<file path="config.mk">
export PLATFORM = asap7
export DESIGN_NAME = fwd_ctrl
export DESIGN_NICKNAME = d
export VERILOG_FILES = /design/src/rtl/fwd_ctrl.sv
export SDC_FILE = /design/constraint.sdc
export NUM_CORES = 1
export LEC_CHECK = 0
export BUFFER_PORTS_ARGS = -buffer_cell BUFx4_ASAP7_75t_R
export CAP_MARGIN = 20
export CORE_MARGIN = 1.5
export CORE_UTILIZATION = 55
export CORNER = TC
export DETAILED_ROUTE_END_ITERATION = 8
export HOLD_SLACK_MARGIN = 15.0
export PLACE_DENSITY = 0.84
export SLEW_MARGIN = 15
export SYNTH_ARGS = -nofsm -noshare
export SYNTH_HDL_FRONTEND = slang
export SYNTH_SLANG_ARGS = --single-unit
</file>
<file path="constraint.sdc">
# times in ps, capacitances in fF
create_clock -name clk -period 390 [get_ports clk]
set_input_delay 19.5 -clock clk [delete_from_list [all_inputs] [get_ports clk]]
set_output_delay 19.5 -clock clk [all_outputs]
set_load 10 [all_outputs]
</file>
<file path="src/rtl/fwd_ctrl.sv">
// fwd_ctrl -- operand-forwarding and load-use interlock controller.
//
// Tracks the instructions in EX, MEM and WB (and RET when FWD_RET_BYPASS_EN
// is defined). It compares the decode-stage sources against those entries
// and registers the operand-mux selects into fwd_a/fwd_b as the instruction
// moves into EX.
//
// Select encoding: 00 register file, 01 MEM result, 10 WB result,
// 11 retired (post-WB) result.
//
// Build option:
//   FWD_RET_BYPASS_EN  defined   -> RET tracker stage built; a WB-entry match
//                                   selects 11.
//                      undefined -> no RET stage; a WB-entry match selects 00
//                                   (the register file is write-first).
//
// Ports:
//   clk, rst       clock; asynchronous active-high reset
//   id_valid       decode stage holds a valid instruction
//   id_rs1/id_rs2  decode source registers
//   id_rd          decode destination register
//   id_regwrite    decode instruction writes id_rd
//   id_memread     decode instruction is a load
//   flush          kill the decode instruction (taken branch)
//   stall          hold PC and IF/ID (combinational)
//   fwd_a/fwd_b    registered operand mux selects for the EX instruction
//   stall_cnt      saturating count of stall cycles
module fwd_ctrl #(
  parameter int unsigned REG_AW = 5,
  parameter int unsigned CNT_W  = 16
) (
  input  logic              clk,
  input  logic              rst,
  input  logic              id_valid,
  input  logic [REG_AW-1:0] id_rs1,
  input  logic [REG_AW-1:0] id_rs2,
  input  logic [REG_AW-1:0] id_rd,
  input  logic              id_regwrite,
  input  logic              id_memread,
  input  logic              flush,
  output logic              stall,
  output logic [1:0]        fwd_a,
  output logic [1:0]        fwd_b,
  output logic [CNT_W-1:0]  stall_cnt
);

`ifdef FWD_RET_BYPASS_EN
  localparam int unsigned NSTG = 4;
`else
  localparam int unsigned NSTG = 3;
`endif

  typedef enum logic [1:0] {
    SEL_RF  = 2'b00,
    SEL_MEM = 2'b01,
    SEL_WB  = 2'b10,
    SEL_RET = 2'b11
  } sel_e;

  typedef struct packed {
    logic              valid;
    logic [REG_AW-1:0] rd;
    logic              regwrite;
    logic              load;
  } ent_t;

  // Index 0 = EX, 1 = MEM, 2 = WB, 3 = RET (3 only with the bypass option).
  ent_t trk [NSTG];
  ent_t id_ent;
  sel_e sel_a, sel_b;
  logic advance;

  function automatic logic hit(input ent_t e, input logic [REG_AW-1:0] rs);
    return e.valid && e.regwrite && (e.rd == rs) && (rs != '0);
  endfunction

  assign id_ent = {1'b1, id_rd, id_regwrite, id_memread};

  // A load in EX cannot supply its result to the next instruction yet.
  // flush overrides the interlock because the decode instruction is killed.
  assign stall = id_valid && !flush && trk[0].valid && trk[0].load &&
                 trk[0].regwrite && (trk[0].rd != '0) &&
                 ((trk[0].rd == id_rs1) || (trk[0].rd == id_rs2));

  assign advance = id_valid && !flush && !stall;

  // Oldest stage is checked first so that younger matches overwrite it.
  // The entry now in EX will be in MEM when the consumer reaches EX, so
  // the select is one stage further down the pipe than the entry matched.
  always_comb begin
    sel_a = SEL_RF;
    sel_b = SEL_RF;
`ifdef FWD_RET_BYPASS_EN
    if (hit(trk[2], id_rs1)) sel_a = SEL_RET;
    if (hit(trk[2], id_rs2)) sel_b = SEL_RET;
`endif
    if (hit(trk[1], id_rs1)) sel_a = SEL_WB;
    if (hit(trk[1], id_rs2)) sel_b = SEL_WB;
    if (hit(trk[0], id_rs1)) sel_a = SEL_MEM;
    if (hit(trk[0], id_rs2)) sel_b = SEL_MEM;
  end

  always_ff @(posedge clk or posedge rst) begin
    if (rst) begin
      for (int unsigned i = 0; i < NSTG; i++) trk[i] <= '0;
      fwd_a     <= '0;
      fwd_b     <= '0;
      stall_cnt <= '0;
    end else begin
      // Older stages always advance, even while decode is held.
      for (int unsigned i = 1; i < NSTG; i++) trk[i] <= trk[i-1];
      if (advance) begin
        trk[0] <= id_ent;
        fwd_a  <= sel_a;
        fwd_b  <= sel_b;
      end else begin
        trk[0] <= '0;
        fwd_a  <= SEL_RF;
        fwd_b  <= SEL_RF;
      end
      if (stall && (stall_cnt != '1)) stall_cnt <= stall_cnt + CNT_W'(1);
    end
  end

endmodule
</file>
==> run summary, run 1 <==
Chip Height: 9.93 microns
Slew HR: 0.679
Minimum clock period: 357 ps
Max VDD drop: 0.00185 V
Top cell family by delay on the critical path: flip-flops
IO Pins: 42
1st-pass router iterations: 2
Unique masters post-synth: 22
Syn_area_per_cell: 0.160 sq um
TritonCTS Sinks: 35
Fin. Hold Viols: 0
Status: completed
CP Capture Type: output port
Total gr overflow: 0
Crit-path max FO: 19
Placer Congestion: 0.506
Leading area contributor after synthesis: DFFASRHQNx1
Initial DRC Count: 16
Clock Pin Slew Worst Setup and Hold Paths: 36 ps
Skew final: 5.46 ps
Rows: 25
Seq/Total Area, Yosys: 0.503
Syn Std Cell Area: 26.4 sq um
Global-route wire length before repair: 805 microns
Die ar.: 98.5 sq um
Post-synth ARST share: 1.00
Core Box Area: 46.7 sq um
Die X: 9.93 microns
DP HPWL: 384 microns
Pwr Total: 162 uW
Worst Path Buf+Inv: 3
Hold Crit Class: primary input to register
RSZ-0062 raised after global routing: false
H-Tree Depth: 2
Gr usage total: 0.0640
Vias: 1,799
TritonCTS clock tree: done
Synth warn: 1
Synth Register Bits: 35
Max Clock Freq: 2800 MHz
Post-synthesis cell count: 165
Post-CTS Setup Bufs: 0
Port Buf Inserts: 41
Per-cell routed wire length: 1.57 microns
Final setup fails: 0
TNS Setup: 0 ps
Vias in the first global route: 1,714
Worst EP arrival: 337 ps
Vias per Instance: 5.73
CP startpoint kind: register
Area grow syn2layout: 33.9%
Footprint of the multi-input gates: 11.1 sq um
Worst-Margin Slew: 103 ps
Dominant cells by area after synthesis: DFFASRHQNx1 50%, XNOR2x1 8.6%, XNOR2x2 6.1%
Synth Flop Type: DFFASRHQNx1
Clk root buf: BUFx2
Max Slew Vio Count: 0
Top cell type's share of synthesized area: 0.503
Largest net degree at the start of global routing: 36
Routed wire length: 492 microns
Clock buffer depth: 2
Critical path class: register to output port
Clock latency at the later pin of the worst-skew pair: 54 ps
Most common cell in the netlist: DFFASRHQNx1
Lkg Pwr: 0.0267 uW
Worst EP required: 371 ps
Slowest stage cell, crit path: DFFASRHQNx1
Commonest cells in the synthesized netlist: 35 x DFFASRHQNx1, 34 x INVx1, 13 x XNOR2x1
DRC viols: 0
Max incr delay on CP: 86 ps
Reg area: 13.3 sq um
Max Cap Violations: 0
Layout cell share with drive strength beyond 1: 0.394
Starting Density: 0.566
# nets final: 284
N_diodes: 0
Crit-path cells: XNOR2x1 > OR5x1 > AO21x1 > BUFx3 > INVx1 > BUFx4
Power Density: 4590 nW/um^2
Filler Cell Count: 213
Cts bufs inserted: 5
Final period utilization: 0.915
ANT nets after route: 0
==> layout by cell type, fill, tap and decap left out, types with 2 or more instances in the layout <==
cell / Yosys / layout
INVx1: 34 / 34
BUFx3: 4 / 2
INVx4: 0 / 2
TIEHIx1: 1 / 35
XNOR2x2: 10 / 10
NOR2x1: 2 / 2
XOR2x2: 10 / 10
BUFx4: 0 / 41
AND2x2: 9 / 9
XNOR2x1: 13 / 13
OR5x1: 8 / 8
OR2x2: 3 / 3
OR4x1: 10 / 10
AND5x1: 4 / 4
OR3x1: 12 / 12
AND4x1: 2 / 2
AND3x1: 2 / 2
DFFASRHQNx1: 35 / 35
BUFx2: 0 / 24
==> timing repair <==
| action | 4_1_cts | 5_1_grt |
|---|---|---|
| hold endpoints to repair | 44 | 0 |
| hold buffers | 19 | 0 |
| gates resized for setup | 0 | 0 |
==> through the flow <==
step | cells | cell area, sq um | hold slack, ps | util | setup WS (ps)
2_1_floorplan | 199 | 27.9 | 26.0 | - | 87.0
3_3_place_gp | 287 | 33.2 | 50.3 | 0.712 | 75.3
3_5_place_dp | 287 | 33.2 | 51.0 | 0.712 | 69.4
4_1_cts | 314 | 35.3 | 18.1 | 0.757 | 32.7
5_1_grt | 314 | 35.3 | 16.3 | 0.757 | 24.2
6_report | 314 | 35.3 | 19.2 | 0.757 | 33.3
==> cells by family (layout without fill, tap and decap cells) <==
family                    count (synthesis)  count (layout)  share of synthesized area
AOI/OAI and AO/OA                         3               3                     0.0116
DFF                                      35              35                      0.503
other                                     1              35                    0.00166
xor gates and xnor gates                 33              33                      0.208
and+or+nand+nor                          54              54                      0.201
buffers and inverters                    39             104                     0.0751
==> sequential cells by signal (all words and copies together) (netlist names) <==
| signal | count |
|---|---|
| fwd_a | 2 |
| fwd_b | 2 |
| trk | 15 |
| stall_cnt | 16 |
==> per-layer routing <==
layer | wire, microns | global-route usage
M2 | 152 | 0.124
M3 | 256 | 0.133
M4 | 47 | 0.0214
M5 | 36 | 0.0336
M6 | 0 | 0
M7 | 0 | 0
==> where the power goes <==
part / switching, uW / internal [uW] / leakage [uW]
Sequential: 2.41 / 66.0 / 0.00524
Clock: 38.1 / 26.2 / 0.000853
Combinational: 13.5 / 15.8 / 0.0206
Total: 54.0 / 108 / 0.0267
==> tightest hold or removal path, delay by kind of cell <==
family	cells	cell delay [ps]
buffers and inverters	3	56
AND/OR/NAND/NOR	1	18
==> cell type report <==
class	instances	share of cell area
flip-flops and latches	35	0.376
multi-input cells	90	0.314
repair buffers	62	0.163
tie cells	35	0.0433
inverters	34	0.0421
well taps	50	0.0413
clock buffers	6	0.0161
clock inverters	2	0.00495
==> worst paths after layout <==
path,cells past startpoint,slack [ps],to,start
setup / recovery,6,33,stall,trk[22]
hold / removal,4,19,trk[17],id_regwrite
setup reg to reg,5,64,stall_cnt[12],stall_cnt[0]
hold reg to reg,1,48,trk[15],trk[23]
max in group asynchronous,4,337,stall_cnt[9],rst
min in group asynchronous,4,20,trk[17],rst
Note: power is estimated with default switching activity, not from simulation.
==> run 2, diff against run 1 <==
CORE_UTILIZATION = 51   (was 55)
CTS_BUF_LIST = BUFx8_ASAP7_75t_R   (was unset)
PLACE_DENSITY = 0.82   (was 0.84)
clock period = 310 ps   (was 390 ps; I/O delays follow)
==> run 2 against run 1 <==
Against the previous run: register-to-register slack got worse by 59 ps; sequential share of layout area shrank 1.1 points; worst setup slack got worse by 32 ps; sequential power rose by 27%; non-clock buffer count increased by 6; flip-flop and latch count is the same; design area rose by 3.1%; critical path depth is the same; clock-buffer cell count shrank 1.
==> run summary, run 2 (same netlist as run 1, synthesis figures left out) <==
Status: completed
TritonCTS clock tree: done
Top reg by flops: stall_cnt
Worst Path Buf+Inv: 3
Port Buf Inserts: 41
Worst EP required: 295 ps
Vias in the first global route: 1,791
Reg-to-Reg Start: trk[22]
Critical path class: register to output port
Crit-path max FO: 5
Biggest regs: stall_cnt x16, trk x15
IO Pins: 42
Starting Density: 0.527
Switching Power: 69.5 uW
Area post-placement: 33.7 sq um
Clock Pin Slew Worst Setup and Hold Paths: 15 ps
Final period utilization: 0.996
N_diodes: 0
Rows: 26
Layout cell share with drive strength beyond 1: 0.415
TritonCTS Sinks: 35
Slew HR: 0.688
FF-to-FF path depth: 7
Initial DRC Count: 25
M4 wire length: 50 microns
Flop pwr share: 0.373
Clock Power Share: 0.467
Gate power share: 0.160
Gr usage total: 0.0616
DP HPWL: 363 microns
DRC viols: 0
RSZ-0062 raised after global routing: true
Max FFs per register: 16
Clock latency at the later pin of the worst-skew pair: 48 ps
Skew final: 2.81 ps
Placer Congestion: 0.518
DRT M2 WL: 156 microns
Worst hold path depth: 4
Largest net degree at the start of global routing: 36
# nets final: 290
Slowest stage cell, crit path: DFFASRHQNx1
Most frequent cells in the layout: 40 x BUFx4, 35 x DFFASRHQNx1, 35 x TIEHIx1
CP Capture Type: output port
1st-pass router iterations: 2
Clk root buf: BUFx8
ANT nets after route: 0
Total gr overflow: 0
Vias: 1,824
Max Clock Freq: 3240 MHz
Final Cell Area: 36.4 sq um
Max Cap Violations: 0
Clock buffer depth: 2
H-Tree Depth: 2
Net Sw Frac: 0.299
Die X: 10.2 microns
R2r setup slk: 6 ps
Worst Hold Path EP: fwd_a[1]
Crit-path cells: XNOR2x1 > OR5x1 > AO21x2 > BUFx6f > INVx3 > BUFx6f
Minimum clock period: 309 ps
Top cell family by delay on the critical path: flip-flops
Cts bufs inserted: 5
Worst-Margin Slew: 99.9 ps
Worst EP arrival: 293 ps
Vias per Instance: 5.66
Most numerous cell on the critical path: BUFx6f
Global-route wire length before repair: 808 microns
M3 Routed Length: 243 microns
Die ar.: 104 sq um
Power Density: 6390 nW/um^2
Core Box Area: 50.0 sq um
Routed wire length: 480 microns
Hold Path Origin: flush
Area grow syn2layout: 38.0%
Hold Crit Class: primary input to register
Fin. Hold Viols: 0
Internal power: 163 uW
Final setup fails: 0
Crit path launch: trk[22]
Chip Height: 10.2 microns
Reg2Reg Capture Point: trk[19]
Max Slew Vio Count: 0
Max incr delay on CP: 79 ps
Max VDD drop: 0.00243 V
Per-cell routed wire length: 1.49 microns
Leading cell type in the layout, fill and taps excluded: BUFx4
Pwr Total: 233 uW
CP startpoint kind: register
Lkg Pwr: 0.0290 uW
[run 2: cell type report]
class / instances / area (sq um)
clock buffers: 5 / 0.875
clock inverters: 3 / 0.233
fillers: 225 / 13.6
inverters: 34 / 1.52
multi-input cells: 90 / 11.1
flip-flops and latches: 35 / 13.3
well taps: 52 / 1.52
tie cells: 35 / 1.53
repair buffers: 68 / 6.37
[run 2: worst max path at each step]
stage | endpoint | cells past startpoint
CTS | stall_cnt[12] | 6
detailed placement | stall_cnt[9] | 6
global route | stall | 6
global placement | stall_cnt[9] | 6
finish | stall | 6
floorplan | stall_cnt[1] | 7
[run 2: timing repair]
| item | CTS | global route |
|---|---|---|
| resized for setup | 4 | 2 |
| endpoints found under the hold margin | 39 | 0 |
| cloned | 2 | 0 |
| pin swaps | 4 | 4 |
| endpoints found under the setup margin | 1 | 15 |
| setup buffers | 0 | 1 |
| hold buffers | 18 | 0 |
[run 2: worst register-to-register path: stages, from the launching register on]
cell and delay [ps]:
DFFASRHQNx1 79, XNOR2x1 31, OR5x1 52, AO21x2 33
BUFx2 28, AND3x1 27, BUFx3 27, AND2x2 25
[run 2: metal layers]
layer,share of wire,vias up,track usage
M5,0.058,0,0.0278
M4,0.10,32,0.0252
M6,0,0,0
M7,0,-,0
M1,-,680,-
M2,0.33,976,0.126
M3,0.51,136,0.123
[run 2: stage by stage]
stage	util	worst slack (ps)	std cells	setup TNS [ps]	hold WS, ps
global route	0.728	-4.22	322	-4.22	20.6
detailed placement	0.673	8.65	293	0	47.0
floorplan	-	7.04	199	0	22.0
finish	0.728	1.39	322	0	19.3
global placement	0.673	13.4	293	0	46.8
CTS	0.726	-3.13	321	-13.3	18.6
[run 2: power groups by stage]
stage / clock (uW) / combinational (uW) / sequential [uW]
2_1_floorplan: 0 / 21.2 / 88.6
3_3_place_gp: 0 / 33.2 / 88.8
3_5_place_dp: 0 / 33.3 / 88.9
4_1_cts: 110 / 36.8 / 86.9
5_1_grt: 114 / 38.9 / 87.0
6_report: 109 / 37.2 / 86.9
==> run 3, diff against run 2 <==
CORE_UTILIZATION = 35   (was 51)
CTS_CLUSTER_SIZE = 20   (was unset)
PLACE_DENSITY = 0.6   (was 0.82)
clock period = 360 ps   (was 310 ps; I/O delays follow)
==> run 3 against run 2 <==
Against the previous run: power decreased by 12%; non-clock buffer count decreased by 7; sequential share of layout area increased by 0.38 points; wire length shrank 1.9%; die area grew 31%; via count fell by 2.9%; clock skew decreased by 0.37 ps; clock power shrank 10%; flip-flop and latch count unchanged; register-to-register slack better by 36 ps; largest cell class unchanged; largest power group unchanged.
==> run summary, run 3 (same netlist as run 1, synthesis figures left out) <==
Critical path class: register to output port
Final setup fails: 0
TritonCTS clock tree: done
Core Box Area: 72.3 sq um
Crit-path max FO: 19
Routed wire length: 471 microns
N_diodes: 0
Most frequent cells in the layout: 41 x BUFx4, 35 x DFFASRHQNx1, 35 x TIEHIx1
M3 Routed Length: 227 microns
Max VDD drop: 0.00180 V
CP Capture Type: output port
Pwr Total: 204 uW
Final Cell Area: 36.0 sq um
Clock latency at the later pin of the worst-skew pair: 48 ps
Hold Crit Class: primary input to register
Post-CTS Setup Bufs: 0
Flop pwr share: 0.367
Max Slew Vio Count: 0
Total gr overflow: 0
Vias per Instance: 5.45
Port Buf Inserts: 41
Vias: 1,772
Max FFs per register: 16
Clock buffer depth: 2
Top reg by flops: stall_cnt
DRC viols: 0
Die X: 11.7 microns
Net Sw Frac: 0.308
Fin Hold WS: 21.3 ps
Rows: 31
Area grow syn2layout: 36.6%
TritonCTS Sinks: 35
Die ar.: 136 sq um
Slowest stage cell, crit path: DFFASRHQNx1
H-Tree Depth: 2
Minimum clock period: 346 ps
Clock Power Share: 0.480
Initial DRC Count: 48
DRT M2 WL: 173 microns
# resized after CTS: 0
Layout cell share with drive strength beyond 1: 0.392
Global-route wire length before repair: 801 microns
DP HPWL: 383 microns
Power Density: 5660 nW/um^2
Skew final: 2.43 ps
M4 wire length: 37 microns
Starting Density: 0.365
Biggest regs: stall_cnt x16, trk x15
Worst EP arrival: 328 ps
Worst EP required: 342 ps
CP startpoint kind: register
Cts bufs inserted: 5
Gate power share: 0.153
1st-pass router iterations: 3
Cell total after placement: 300
Placer Congestion: 0.547
Gr usage total: 0.0457
Fin cells: 325
Chip Height: 11.7 microns
Max Cap Violations: 0
Lkg Pwr: 0.0274 uW
Fin. Hold Viols: 0
Crit-path cells: XNOR2x1 > OR5x1 > AO21x1 > BUFx3 > INVx1 > BUFx4
Slew HR: 0.578
Worst-Margin Slew: 135 ps
Largest net degree at the start of global routing: 20
IO Pins: 42
# nets final: 283
Leading cell type in the layout, fill and taps excluded: BUFx4
Internal power: 141 uW
Final period utilization: 0.961
ANT nets after route: 0
Switching Power: 62.8 uW
Clk root buf: BUFx8
Max incr delay on CP: 80 ps
RSZ-0062 raised after global routing: false
Status: completed
Vias in the first global route: 1,722
TNS Setup: 0 ps
Per-cell routed wire length: 1.45 microns
Max Clock Freq: 2890 MHz
Clock Pin Slew Worst Setup and Hold Paths: 16 ps
Area post-placement: 33.6 sq um
-- run 3: layer usage --
layer / GRT usage / part of all wire
M2: 0.0938 / 0.37
M3: 0.0885 / 0.48
M4: 0.0182 / 0.079
M5: 0.0240 / 0.070
M6: 0 / 0
M7: 0 / 0
-- run 3: final timing paths --
path / from / endpoint / slack, ps / cells past startpoint
max in group asynchronous: rst / trk[14] / 243 / 4
worst min-delay path: flush / trk[23] / 21 / 3
worst max register to register: trk[22] / stall_cnt[5] / 41 / 6
worst max-delay path: trk[22] / stall / 14 / 6
min in group asynchronous: rst / stall_cnt[3] / 24 / 3
worst min register to register: trk[17] / trk[9] / 50 / 1
-- run 3: what timing repair did --
| item | 4_1_cts | 5_1_grt |
|---|---|---|
| hold buffers | 17 | 0 |
| endpoints found under the hold margin | 24 | 0 |
| setup endpoints to repair | 0 | 0 |
-- run 3: worst max-delay path, delay by kind of cell (launching register included) --
kind | cells | cell delay, ps
AND/OR/NAND/NOR | 1 | 53
XOR/XNOR | 1 | 30
flip-flops | 1 | 80
AO/OA/AOI/OAI | 1 | 28
buffers and inverters | 3 | 84
-- run 3: layout make-up --
cell class	instances	area (sq um)
tie	35	1.53
multi-input combinational	90	11.1
inverter	34	1.49
timing repair buffer	61	5.69
clock buffer	5	0.875
clock inverter	3	0.292
fill	385	36.3
tap	62	1.81
sequential	35	13.3
-- run 3: power by group through the flow --
stage          logic, uW  registers (uW)  clock network [uW]
2_1_floorplan       18.2            76.3                   0
3_5_place_dp        28.5            76.6                   0
5_1_grt             33.0            74.9                 104
3_3_place_gp        28.4            76.6                   0
4_1_cts             31.3            74.9                 100
6_report            31.2            74.8                98.0
-- run 3: metrics by stage --
step / setup slack (ps) / utilization
floorplan: 57.0 / -
global placement: 51.0 / 0.465
detailed placement: 44.1 / 0.465
CTS: 14.4 / 0.498
global route: 4.07 / 0.498
finish: 14.1 / 0.498
